$ cat src/rtl/prio_enc_pkg.sv
// Shared types and helpers for the priority event encoder.
package prio_enc_pkg;

  localparam int unsigned PRIO_N_DEF = 8;
  // Widest vector the index helper scans; wider channel counts are not supported.
  localparam int unsigned PRIO_MAX_N = 256;

  typedef enum logic {
    IDLE  = 1'b0,
    OFFER = 1'b1
  } prio_state_e;

  // Highest set bit position of vec, or 0 when vec is all zeros.
  function automatic int unsigned prio_highest_idx(input logic [PRIO_MAX_N-1:0] vec);
    int unsigned hi;
    hi = 0;
    for (int unsigned i = 0; i < PRIO_MAX_N; i++) begin
      if (vec[i]) hi = i;
    end
    return hi;
  endfunction

endpackage

$ cat src/rtl/prio_enc_comb.sv
// Combinational N-to-W highest-index encoder with an any-set flag.
module prio_enc_comb
  import prio_enc_pkg::*;
#(
  parameter  int unsigned N = PRIO_N_DEF,
  localparam int unsigned W = $clog2(N)
) (
  input  logic [N-1:0] vec,
  output logic [W-1:0] idx_c,
  output logic         any_c
);

  assign any_c = |vec;
  assign idx_c = W'(prio_highest_idx(PRIO_MAX_N'(vec)));

endmodule

$ cat src/rtl/prio_event_encoder.sv
// Registered N-channel event capture with highest-index-first valid/ready delivery.
// Optional sticky per-channel overflow flags are built when PRIO_ENC_OVF_EN is defined.
module prio_event_encoder
  import prio_enc_pkg::*;
#(
  parameter  int unsigned N = PRIO_N_DEF,
  localparam int unsigned W = $clog2(N)
) (
  input  logic         clk,
  input  logic         rst,
  input  logic         en,
  input  logic [N-1:0] ev,
  output logic         out_valid,
  input  logic         out_ready,
  output logic [N-1:0] pending,
`ifdef PRIO_ENC_OVF_EN
  output logic [N-1:0] ovf,
  input  logic         ovf_clr,
`endif
  output logic [W-1:0] out_idx
);

  prio_state_e  state_q, state_d;
  logic [N-1:0] pending_q, pending_d;
  logic [N-1:0] cap, clr_mask;
  logic [W-1:0] idx_q, idx_d;
  logic [W-1:0] hi_next;
  logic         valid_q, valid_d;
  logic         accept, any_next;

  assign accept = valid_q & out_ready;
  assign cap    = en ? ev : '0;

  // One-hot of the channel leaving this cycle.
  always_comb begin
    clr_mask = '0;
    if (accept) clr_mask[idx_q] = 1'b1;
  end

  // A fresh event on the accepted channel re-sets its bit.
  assign pending_d = (pending_q & ~clr_mask) | cap;

  prio_enc_comb #(.N(N)) u_enc (
    .vec   (pending_d),
    .idx_c (hi_next),
    .any_c (any_next)
  );

  // Offered index is frozen until accepted, even if higher channels arrive.
  always_comb begin
    state_d = state_q;
    idx_d   = idx_q;
    valid_d = 1'b0;
    case (state_q)
      IDLE: begin
        if (any_next) begin
          state_d = OFFER;
          idx_d   = hi_next;
        end
      end
      OFFER: begin
        if (accept) begin
          if (any_next) idx_d = hi_next;
          else          state_d = IDLE;
        end
      end
      default: state_d = IDLE;
    endcase
    valid_d = (state_d == OFFER);
  end

  always_ff @(posedge clk or posedge rst) begin
    if (rst) begin
      state_q   <= IDLE;
      pending_q <= '0;
      idx_q     <= '0;
      valid_q   <= 1'b0;
    end else begin
      state_q   <= state_d;
      pending_q <= pending_d;
      idx_q     <= idx_d;
      valid_q   <= valid_d;
    end
  end

  assign out_valid = valid_q;
  assign out_idx   = idx_q;
  assign pending   = pending_q;

`ifdef PRIO_ENC_OVF_EN
  logic [N-1:0] ovf_q, ovf_set;

  // Event merged into a bit that is still pending and not leaving this cycle.
  assign ovf_set = cap & pending_q & ~clr_mask;

  always_ff @(posedge clk or posedge rst) begin
    if (rst) ovf_q <= '0;
    else     ovf_q <= (ovf_clr ? '0 : ovf_q) | ovf_set;
  end

  assign ovf = ovf_q;
`endif

endmodule

$ cat config.mk
export PLATFORM = ihp-sg13g2
export DESIGN_NAME = prio_event_encoder
export DESIGN_NICKNAME = d
export VERILOG_FILES = /design/src/rtl/prio_enc_pkg.sv /design/src/rtl/prio_enc_comb.sv /design/src/rtl/prio_event_encoder.sv
export SDC_FILE = /design/constraint.sdc
export NUM_CORES = 1
export LEC_CHECK = 0
export BUFFER_PORTS_ARGS = -buffer_cell sg13g2_buf_4
export CAP_MARGIN = 10
export CORE_AREA = 18 18 81 84
export DETAILED_ROUTE_END_ITERATION = 10
export DIE_AREA = 0 0 99 102
export PLACE_DENSITY = 0.51
export SYNTH_ARGS = -nofsm -noshare
export SYNTH_HDL_FRONTEND = slang
export SYNTH_HIERARCHICAL = 1
export SYNTH_SLANG_ARGS = --single-unit
$ cat constraint.sdc
create_clock -name clk -period 1.6 [get_ports clk]
set_input_delay 0.08 -clock clk [delete_from_list [all_inputs] [get_ports clk]]
set_output_delay 0.08 -clock clk [all_outputs]
set_load 0.05 [all_outputs]
==> flow_summary.json, run 1 <==
{
  "run_status": "finished clean",
  "ys_seq_area_frac": 0.5664,
  "rsz0062_at_grt": "no",
  "fin_util": 0.3597,
  "die_height_um": 102,
  "drt_first_iter_violations": 35,
  "tap-cell-count": 0,
  "grt_start_max_net_pins": 9,
  "first_global_vias": 576,
  "clock-sinks": 12,
  "criticalPathCategory": "flip-flop to flip-flop",
  "antenna_left": 0,
  "postSynthNetCount": 73,
  "most-common-layout-cells": "24 x sg13g2_buf_4, 17 x sg13g2_nand2_1, 12 x sg13g2_dfrbpq_1, 9 x sg13g2_o21ai_1, 5 x sg13g2_nand2b_1",
  "antennaDiodeCount": 0,
  "max_fanout_violation_count": 0,
  "worst_skew_late_latency_ns": 0.16,
  "max_slew_margin": 0.9138,
  "timing.final.hold_violations": 0,
  "initial_core_util": 0.2588,
  "clk_transition_reported_paths_ns": 0.06,
  "worst_path_arrival_ns": 1.47,
  "place_inst": 87,
  "worst-slew-pin-transition_ns": 0.2160,
  "dieArea_um2": 10100,
  "syn_area_per_cell_um2": 17.01,
  "hold_path_class": "input port to flip-flop",
  "clock_tree.buffer_depth": 2,
  "cts_tree": "built",
  "finalInstanceArea_um2": 1442,
  "synth_cells": 61,
  "die_width_um": 99,
  "cts_resized": 0,
  "synth.cell_area_um2": 1038,
  "synth.yosys.warnings": 4,
  "slowest_delay_ns": 0.23,
  "layout_worst_path_cycle_share": 0.8806,
  "multiInputGateArea_um2": 433.6,
  "core_um2": 4010,
  "drt_first_pass_iters": 4,
  "drv_slew": 0,
  "maxClockFrequency_ghz": 0.7097,
  "port-buffer-count": 23,
  "most_frequent_standard_cell_in_the_layout_excluding_fill_and_tap_cells": "sg13g2_buf_4",
  "routed_wl_mm": 2.345,
  "setup_tns_ns": 0,
  "h-tree-depth": 1,
  "ys_types": 18,
  "critical_path.startpoint_type": "flip-flop",
  "root_buffer": "sg13g2_buf_2",
  "hpwlAfterDp_mm": 1.904,
  "worst-path-max-fanout": 4,
  "grt_usage": 0.03609,
  "cellLeakagePower_nw": 167.2,
  "power-per-cell-area_nw_per_um2": 605.0,
  "route.detailed.wl_per_inst_um": 25.49,
  "final_period_minus_worst_setup_slack_ns": 1.409,
  "path_cells": "nand3_1 > o21ai_1 > nand2_1 > or4_1 > nand2b_1 > nand2_2 > mux2_2",
  "num-fill-cells": 275,
  "dpl_cell_area_um2": 1393,
  "cts_hold_repair.buffers": 0,
  "postSynth.topFlopCell": "sg13g2_dfrbpq_1",
  "tritoncts.num_buffers": 3,
  "drive_gt1_frac": 0.3370,
  "sequential_cell_area_um2": 587.9,
  "critical_path.slowest_cell": "sg13g2_dfrbpq_1",
  "fp-row-count": 17,
  "antenna_found_initial": 0,
  "drcViolationCount": 0,
  "timing.critical_path.required_ns": 1.66,
  "stdcell_count": 92,
  "first_pass_grt_wire_length_mm": 3.909,
  "syn2layout_area_growth_pct": 38.99,
  "final-setup-viol-count": 0,
  "route.vias.total": 512,
  "detail_route.vias_per_cell": 5.565,
  "ios": 24,
  "kind_of_end_point_of_the_critical_path": "flip-flop",
  "peak_vdd_ir_uv": 6699,
  "grt.overflow.total": 0,
  "final_net_count": 106,
  "max_cap_violations": 0,
  "clock-skew-final_ns": 0.0008754,
  "gp_routability_congestion": 0.4747,
  "ff_latch_count_synth": 12
}
-- state kept, by name (all words and copies together), names as in the netlist --
register / flops
out_idx: 3
out_valid: 1
pending: 8
-- cells by family (layout without fill, tap and decap cells) --
family                 after synthesis  after routing  share of synthesized area
AO/OA/AOI/OAI                       11             11                    0.09615
multiplexers                         3              3                    0.05420
AND/OR/NAND/NOR                     32             32                     0.2675
flip-flops                          12             12                     0.5664
buffers and inverters                3             34                    0.01573
-- worst paths after layout --
path / from / slack, ns / endpoint / cells after the start
worst max-delay path: out_valid$_DFF_PP0_ / 0.19 / out_idx[0]$_DFFE_PP0P_ / 7
worst min-delay path: ev[0] / 0.09 / pending[0]$_DFF_PP0_ / 3
worst max register to register: out_valid$_DFF_PP0_ / 0.19 / out_idx[0]$_DFFE_PP0P_ / 7
worst min register to register: pending[0]$_DFF_PP0_ / 0.33 / pending[0]$_DFF_PP0_ / 2
max in group asynchronous: rst / 1.09 / pending[2]$_DFF_PP0_ / 3
min in group asynchronous: rst / 0.26 / out_valid$_DFF_PP0_ / 2
-- through the flow --
stage / hold WS (ns) / power (mW) / setup WS, ns
final: 0.09297 / 0.8727 / 0.1910
after global routing: 0.09114 / 0.9174 / 0.05392
after CTS: 0.08352 / 0.8734 / 0.1242
after detailed placement: 0.2702 / 0.7776 / 0.1625
after global placement: 0.2700 / 0.7779 / 0.1594
after floorplan: 0.1897 / 0.6541 / 0.1737
-- layout make-up --
type                       instances  area share
inverter                           3     0.01132
clock buffer                       3     0.01887
timing repair buffer              28      0.2616
multi-input combinational         46      0.3006
sequential                        12      0.4075
-- report_power, final --
part	internal, mW	switching, mW
clock network	0.0375	0.0574
logic	0.121	0.177
registers	0.448	0.0318
-- what timing repair did --
action,CTS,global route
hold endpoints to repair,0,0
setup buffers,0,2
endpoints found under the setup margin,0,3
-- synth_stat cells, types with 2 or more instances --
cell             count  area [um2]
sg13g2_nand2b_1      5       45.36
sg13g2_a21oi_1       2       18.14
sg13g2_dfrbpq_1     12       587.9
sg13g2_mux2_1        2       36.29
sg13g2_nand2_1      17       123.4
sg13g2_inv_1         3       16.33
sg13g2_o21ai_1       9       81.65
-- per-layer routing --
metal / vias up / GRT usage / routed length [um]
Metal1: 277 / - / -
Metal3: 4 / 0.05909 / 1150
Metal2: 231 / 0.08792 / 1191
Metal5: - / 0 / 0
Metal4: 0 / 0 / 4
-- critical path, delay by kind of cell (launching register included) --
kind / cells / cell delay (ns)
DFF: 1 / 0.23
AOI/OAI and AO/OA: 1 / 0.15
and+or+nand+nor: 5 / 0.76
muxes: 1 / 0.18
Note: power is estimated with default switching activity, not from simulation.
==> run 2: changes to the inputs <==
PLACE_DENSITY = 0.54   (was 0.51)
RECOVER_POWER = 50   (was unset)
SYNTH_HIERARCHICAL = unset   (was 1)
==> run 2 against run 1 <==
Compared with the run above:
- critical path depth shrank 1
- critical endpoint unchanged
- sequential share of layout area is 0.80 points lower
- via count increased by 18%
- first-iteration DRC count increased by 40%
- worst hold slack got worse by 0.0088 ns
- register-to-register slack gained 0.05 ns
==> flow_summary.json, run 2 <==
{
  "run_status": "finished clean",
  "die_height_um": 102,
  "initial_core_util": 0.2900,
  "netSwitchingFraction": 0.2879,
  "p_int_uw": 530.5,
  "criticalPathCategory": "flip-flop to flip-flop",
  "core_um2": 4010,
  "antenna_left": 0,
  "worst-path-buf-inv": 0,
  "totalPowerFinal_uw": 745.2,
  "layout_worst_path_cycle_share": 0.8493,
  "most_frequent_standard_cell_in_the_layout_excluding_fill_and_tap_cells": "sg13g2_buf_4",
  "port-buffer-count": 23,
  "synth.yosys.warnings": 1,
  "postSynthNetCount": 86,
  "final-setup-viol-count": 0,
  "kind_of_end_point_of_the_critical_path": "flip-flop",
  "final_net_count": 115,
  "final_period_minus_worst_setup_slack_ns": 1.359,
  "dpl_cell_area_um2": 1488,
  "ff_latch_count_synth": 12,
  "first_global_vias": 626,
  "ios": 24,
  "worst_path_arrival_ns": 1.42,
  "hold_path_class": "input port to flip-flop",
  "route.vias.total": 603,
  "syn_area_per_cell_um2": 15.72,
  "cts_tree": "built",
  "detail_route.vias_per_cell": 5.970,
  "yosys.area.top_type_share": 0.5055,
  "grt_start_max_net_pins": 9,
  "finalInstanceArea_um2": 1471,
  "max_fanout_violation_count": 0,
  "routed_wl_mm": 2.500,
  "dieArea_um2": 10100,
  "drv_slew": 0,
  "clk_transition_reported_paths_ns": 0.07,
  "seq_power_share": 0.604,
  "comb_power_share": 0.261,
  "die_width_um": 99,
  "r2r.worst_path.cells": 6,
  "whs_path_depth": 3,
  "worst-slew-pin-transition_ns": 0.2673,
  "critical_path_depth": 6,
  "synth.cell_area_um2": 1163,
  "max_slew_margin": 0.8934,
  "clock-sinks": 12,
  "max_ffs_per_register": 8,
  "maxClockFrequency_ghz": 0.7359,
  "cellLeakagePower_nw": 162.6,
  "path_cells": "nand4_1 > a221oi_1 > nand3_1 > nor2_2 > a21oi_2 > mux2_1",
  "most-common-layout-cells": "16 x sg13g2_buf_4, 15 x sg13g2_o21ai_1, 12 x sg13g2_nand2_1, 12 x sg13g2_dfrbpq_1, 8 x sg13g2_buf_1",
  "tap-cell-count": 0,
  "first_pass_grt_wire_length_mm": 3.909,
  "antennaDiodeCount": 0,
  "timing.final.hold_violations": 0,
  "critical_path.startpoint_type": "flip-flop",
  "route.detailed.wl_per_inst_um": 24.75,
  "drcViolationCount": 0,
  "synth_cells": 74,
  "h-tree-depth": 1,
  "rsz0062_at_grt": "no",
  "timing.critical_path.required_ns": 1.66,
  "post-synth-top-count-cell": "sg13g2_o21ai_1",
  "fin_util": 0.3670,
  "postSynth.topFlopCell": "sg13g2_dfrbpq_1",
  "root_buffer": "sg13g2_buf_2",
  "gp_routability_congestion": 0.4550,
  "syn2layout_area_growth_pct": 26.52,
  "grt_usage": 0.03609,
  "ys_types": 20,
  "drive_gt1_frac": 0.2277,
  "crit_family": "simple AND/OR/NAND/NOR gates",
  "drt_first_pass_iters": 4,
  "critical_path.slowest_cell": "sg13g2_a221oi_1",
  "ys_top_cells_by_count": "15 x sg13g2_o21ai_1, 12 x sg13g2_dfrbpq_1, 12 x sg13g2_nand2_1",
  "cts_resized": 0,
  "grt.overflow.total": 0,
  "worst_skew_late_latency_ns": 0.17,
  "cts_hold_repair.buffers": 0,
  "clock-skew-final_ns": 0.0001777,
  "top_cells_by_area_in_the_synthesized_netlist": "sg13g2_dfrbpq_1 51%, sg13g2_o21ai_1 12%, sg13g2_nand2_1 7.5%, sg13g2_inv_1 3.3%, sg13g2_a21oi_1 3.1%",
  "setup_tns_ns": 0,
  "switchingPower_uw": 214.6,
  "worst-path-max-fanout": 5,
  "post_cts.repair.setup_buffers": 0,
  "clock_power_share": 0.135,
  "hpwlAfterDp_mm": 2.069,
  "ys_seq_area_frac": 0.5055,
  "max_cap_violations": 0,
  "slowest_delay_ns": 0.28,
  "fp-row-count": 17,
  "drt_first_iter_violations": 49,
  "power-per-cell-area_nw_per_um2": 506.4,
  "peak_vdd_ir_uv": 4246,
  "yosys.area.top_type": "sg13g2_dfrbpq_1",
  "antenna_found_initial": 0,
  "clock_tree.buffer_depth": 2,
  "tritoncts.num_buffers": 3
}
-- run 2: cell types whose count changed after synthesis, sizes merged, moves of 2 or more --
| cell | change |
|---|---|
| nor3 | +2 |
| mux2 | -2 |
| nand2 | -6 |
| nand4 | +2 |
| a21oi | +3 |
| nand2b | -3 |
| nand3 | +3 |
| and2 | +3 |
| inv | +4 |
| o21ai | +6 |
-- run 2: cell type report --
cell class	instances	area, um2
fill	277	2538
sequential	12	587.9
multi-input combinational	54	513.5
timing repair buffer	25	304.8
inverter	7	38.10
clock buffer	3	27.22
-- run 2: worst min-delay path, delay by kind of cell --
kind / cells / cell delay [ns]
buf+inv: 1 / 0.06
simple gates: 2 / 0.09
-- run 2: logic make-up (layout without fill, tap and decap cells) --
kind of cell | count (synthesis) | count (layout) | share of synthesized area
flops | 12 | 12 | 0.5055
simple gates | 32 | 32 | 0.2527
compound gates | 21 | 21 | 0.1732
buf+inv | 8 | 35 | 0.05304
mux | 1 | 1 | 0.01560
-- run 2: power by group through the flow --
stage               logic [mW]  registers [mW]  clock network, mW
finish                   0.195           0.450              0.101
global route             0.210           0.454              0.117
CTS                      0.210           0.451              0.106
detailed placement       0.209           0.459                  0
global placement         0.210           0.458                  0
floorplan               0.0677           0.515                  0
-- run 2: path summary, 6_finish.rpt --
| kind | from | to | slack [ns] |
|---|---|---|---|
| setup reg to reg | out_valid$_DFF_PP0_ | out_idx[0]$_DFFE_PP0P_ | 0.24 |
| setup / recovery | out_valid$_DFF_PP0_ | out_idx[0]$_DFFE_PP0P_ | 0.24 |
| hold / removal | ev[4] | pending[4]$_DFF_PP0_ | 0.08 |
| min in group asynchronous | rst | pending[6]$_DFF_PP0_ | 0.39 |
| max in group asynchronous | rst | out_idx[2]$_DFFE_PP0P_ | 0.96 |
| hold reg to reg | pending[3]$_DFF_PP0_ | pending[3]$_DFF_PP0_ | 0.35 |
-- run 2: layer usage --
metal   wire length, um  track usage  up-vias  part of all wire
Metal5                0            0        -                 0
Metal3              960      0.05017       12              0.38
Metal4               77            0        0             0.031
Metal2             1462      0.09920      269              0.58
Metal1                -            -      322                 -
-- run 2: stage by stage --
| stage | std cells | hold WS [ns] | setup WS [ns] |
|---|---|---|---|
| finish | 101 | 0.08422 | 0.2412 |
| CTS | 101 | 0.07564 | 0.2306 |
| floorplan | 74 | 0.1899 | 0.2738 |
| global placement | 98 | 0.2689 | 0.2332 |
| detailed placement | 98 | 0.2661 | 0.2579 |
| global route | 101 | 0.08302 | 0.1173 |
==> run 3: changes to the inputs <==
ABC_AREA = 1   (was unset)
PLACE_DENSITY = 0.56   (was 0.54)
clock period = 1.4 ns   (was 1.6 ns; I/O delays follow)
==> run 3 against run 2 <==
Compared with the run above:
- count of clock-buffer cells in the layout did not move
- non-clock buffer count fell by 1
- critical path depth rose by 3
- via count fell by 5.3%
- largest cell class unchanged
==> flow_summary.json, run 3 <==
{
  "run_status": "finished clean",
  "synth.yosys.warnings": 1,
  "clk_transition_reported_paths_ns": 0.07,
  "initial_core_util": 0.3059,
  "ys_seq_area_frac": 0.4793,
  "antennaDiodeCount": 0,
  "drcViolationCount": 0,
  "top_cells_by_area_in_the_synthesized_netlist": "sg13g2_dfrbpq_1 48%, sg13g2_nand2_1 14%, sg13g2_inv_1 8.4%, sg13g2_a21oi_2 7.1%, sg13g2_nand2_2 7.1%",
  "max_slew_margin": 0.9112,
  "route.metal4.wl_um": 10,
  "ff_latch_count_synth": 12,
  "maxClockFrequency_ghz": 0.8702,
  "routed_wl_mm": 2.431,
  "clock-sinks": 12,
  "routed-wl-metal3_mm": 1.065,
  "synth_cells": 88,
  "clock-skew-final_ns": 0.001244,
  "post-synth-top-count-cell": "sg13g2_nand2_1",
  "fp-row-count": 17,
  "max_fanout_violation_count": 0,
  "drv_slew": 0,
  "cts_resized": 0,
  "h-tree-depth": 1,
  "final-setup-viol-count": 0,
  "gp_routability_congestion": 0.4705,
  "area_fraction_in_compound_gates_after_synthesis": 0.1154,
  "timing.hold.worst.start": "ev[1]",
  "r2r_setup_slack_ns": 0.25,
  "drt_first_iter_violations": 32,
  "dpl_cell_area_um2": 1568,
  "timing.critical_path.required_ns": 1.44,
  "setup_tns_ns": 0,
  "routedLengthmetal2_mm": 1.355,
  "syn_area_per_cell_um2": 13.94,
  "yosys.area.top_type": "sg13g2_dfrbpq_1",
  "grt.overflow.total": 0,
  "cts_tree": "built",
  "port-buffer-count": 23,
  "kind_of_end_point_of_the_critical_path": "flip-flop",
  "worst_skew_late_latency_ns": 0.17,
  "worst-slew-pin-transition_ns": 0.2227,
  "most-common-layout-cells": "24 x sg13g2_nand2_1, 19 x sg13g2_inv_1, 16 x sg13g2_buf_4, 12 x sg13g2_dfrbpq_1, 8 x sg13g2_nand2_2",
  "post_cts.repair.setup_buffers": 0,
  "critical_path.startpoint_type": "flip-flop",
  "postSynthNetCount": 100,
  "peak_vdd_ir_uv": 3018,
  "yosys.area.top_type_share": 0.4793,
  "tritoncts.num_buffers": 3,
  "worst-path-max-fanout": 6,
  "core_um2": 4010,
  "first_global_vias": 660,
  "layout_worst_path_cycle_share": 0.8208,
  "antenna_left": 0,
  "r2r_start": "out_idx[2]$_DFFE_PP0P_",
  "yosys.area_share.xor_xnor": 0,
  "power-per-cell-area_nw_per_um2": 543.1,
  "postSynth.topFlopCell": "sg13g2_dfrbpq_1",
  "r2r.worst_path.cells": 9,
  "cts_hold_repair.buffers": 0,
  "max_cap_violations": 0,
  "synth.cell_area_um2": 1227,
  "final_net_count": 129,
  "die_height_um": 102,
  "criticalPathCategory": "flip-flop to flip-flop",
  "whs_path_depth": 3,
  "top_layer": "Metal4",
  "antenna_found_initial": 0,
  "clock_tree.buffer_depth": 2,
  "first_pass_grt_wire_length_mm": 3.909,
  "detail_route.vias_per_cell": 4.965,
  "max_ffs_per_register": 8,
  "final_period_minus_worst_setup_slack_ns": 1.149,
  "hpwlAfterDp_mm": 2.022,
  "holdPathEnd": "pending[1]$_DFF_PP0_",
  "route.vias.total": 571,
  "ys_types": 13,
  "grt_start_max_net_pins": 9,
  "syn2layout_area_growth_pct": 26.48,
  "synthMuxAreaShare": 0,
  "worst_path_arrival_ns": 1.19,
  "drt_first_pass_iters": 3,
  "timing.final.hold_violations": 0,
  "most_frequent_standard_cell_in_the_layout_excluding_fill_and_tap_cells": "sg13g2_nand2_1",
  "cellLeakagePower_nw": 159.5,
  "dieArea_um2": 10100,
  "drive_gt1_frac": 0.3478,
  "hold_path_class": "input port to flip-flop",
  "die_width_um": 99,
  "rsz0062_at_grt": "no",
  "route.detailed.wl_per_inst_um": 21.14,
  "ios": 24,
  "ys_top_cells_by_count": "24 x sg13g2_nand2_1, 19 x sg13g2_inv_1, 12 x sg13g2_dfrbpq_1",
  "dominant_combinational_cell_family_by_area_after_synthesis": "simple AND/OR/NAND/NOR gates",
  "root_buffer": "sg13g2_buf_2",
  "grt_usage": 0.03557,
  "critical_path.reg2reg.endpoint": "out_idx[1]$_DFFE_PP0P_",
  "synthSimpleGateAreaFrac": 0.3121,
  "tap-cell-count": 0,
  "finalInstanceArea_um2": 1551
}
## run 3: cell count changes in the layout (fill, tap and decap cells not counted), sizes merged, moves of 3 or more
| cell | before | now |
|---|---|---|
| and2 | 3 | 0 |
| nor3 | 3 | 0 |
| nor2b | 1 | 5 |
| nand2 | 12 | 32 |
| nor2 | 1 | 5 |
| o21ai | 15 | 2 |
| inv | 7 | 20 |
| a21oi | 5 | 10 |
## run 3: how the worst max path moves through the flow
stage | from | end | slack [ns] | cells after the start
global placement | out_idx[2]$_DFFE_PP0P_ | out_idx[0]$_DFFE_PP0P_ | 0.29 | 9
global route | out_idx[2]$_DFFE_PP0P_ | out_idx[1]$_DFFE_PP0P_ | 0.11 | 9
floorplan | out_idx[2]$_DFFE_PP0P_ | out_idx[0]$_DFFE_PP0P_ | 0.23 | 9
CTS | out_idx[2]$_DFFE_PP0P_ | out_idx[1]$_DFFE_PP0P_ | 0.23 | 9
detailed placement | out_idx[2]$_DFFE_PP0P_ | out_idx[1]$_DFFE_PP0P_ | 0.26 | 9
finish | out_idx[2]$_DFFE_PP0P_ | out_idx[1]$_DFFE_PP0P_ | 0.25 | 9
## run 3: area by class of cell
type	instances	area, um2
Fill cell	268	2459
Sequential cell	12	587.9
Multi-Input combinational cell	56	524.4
Timing Repair Buffer	24	297.6
Inverter	20	114.3
Clock buffer	3	27.22
## run 3: cell families (layout without fill, tap and decap cells)
family,after synthesis,in the layout
and+or+nand+nor,44,44
DFF,12,12
buffers and inverters,20,47
AOI/OAI and AO/OA,12,12
## run 3: routing by layer
layer	vias up	global-route usage
Metal1	325	-
Metal2	244	0.08698
Metal3	2	0.05797
Metal4	0	0
Metal5	-	0
## run 3: worst max-delay path, cell delays in order, from the launching register on
cell	delay, ns
sg13g2_dfrbpq_1	0.27
sg13g2_nor2b_2	0.16
sg13g2_nand2_1	0.09
sg13g2_a21oi_2	0.11
sg13g2_nand2_2	0.07
sg13g2_nor2_2	0.09
sg13g2_nand2_2	0.07
sg13g2_nand2_2	0.05
sg13g2_nand2_1	0.05
sg13g2_o21ai_1	0.05
## run 3: report_power, final
part | switching, mW | internal, mW
Sequential | 0.0221 | 0.485
Combinational | 0.144 | 0.0779
Clock | 0.0709 | 0.0430
Total | 0.237 | 0.606
## run 3: through the flow
stage          total power, mW  setup WS, ns  hold slack [ns]  instances  utilization
2_1_floorplan           0.6628        0.2274           0.1978         88            -
3_3_place_gp            0.7572        0.2874           0.2800        112       0.3910
3_5_place_dp            0.7578        0.2609           0.2799        112       0.3910
4_1_cts                 0.8709        0.2344          0.09083        115       0.3977
5_1_grt                 0.8832        0.1119          0.09521        115       0.3869
6_report                0.8426        0.2509          0.09608        115       0.3869
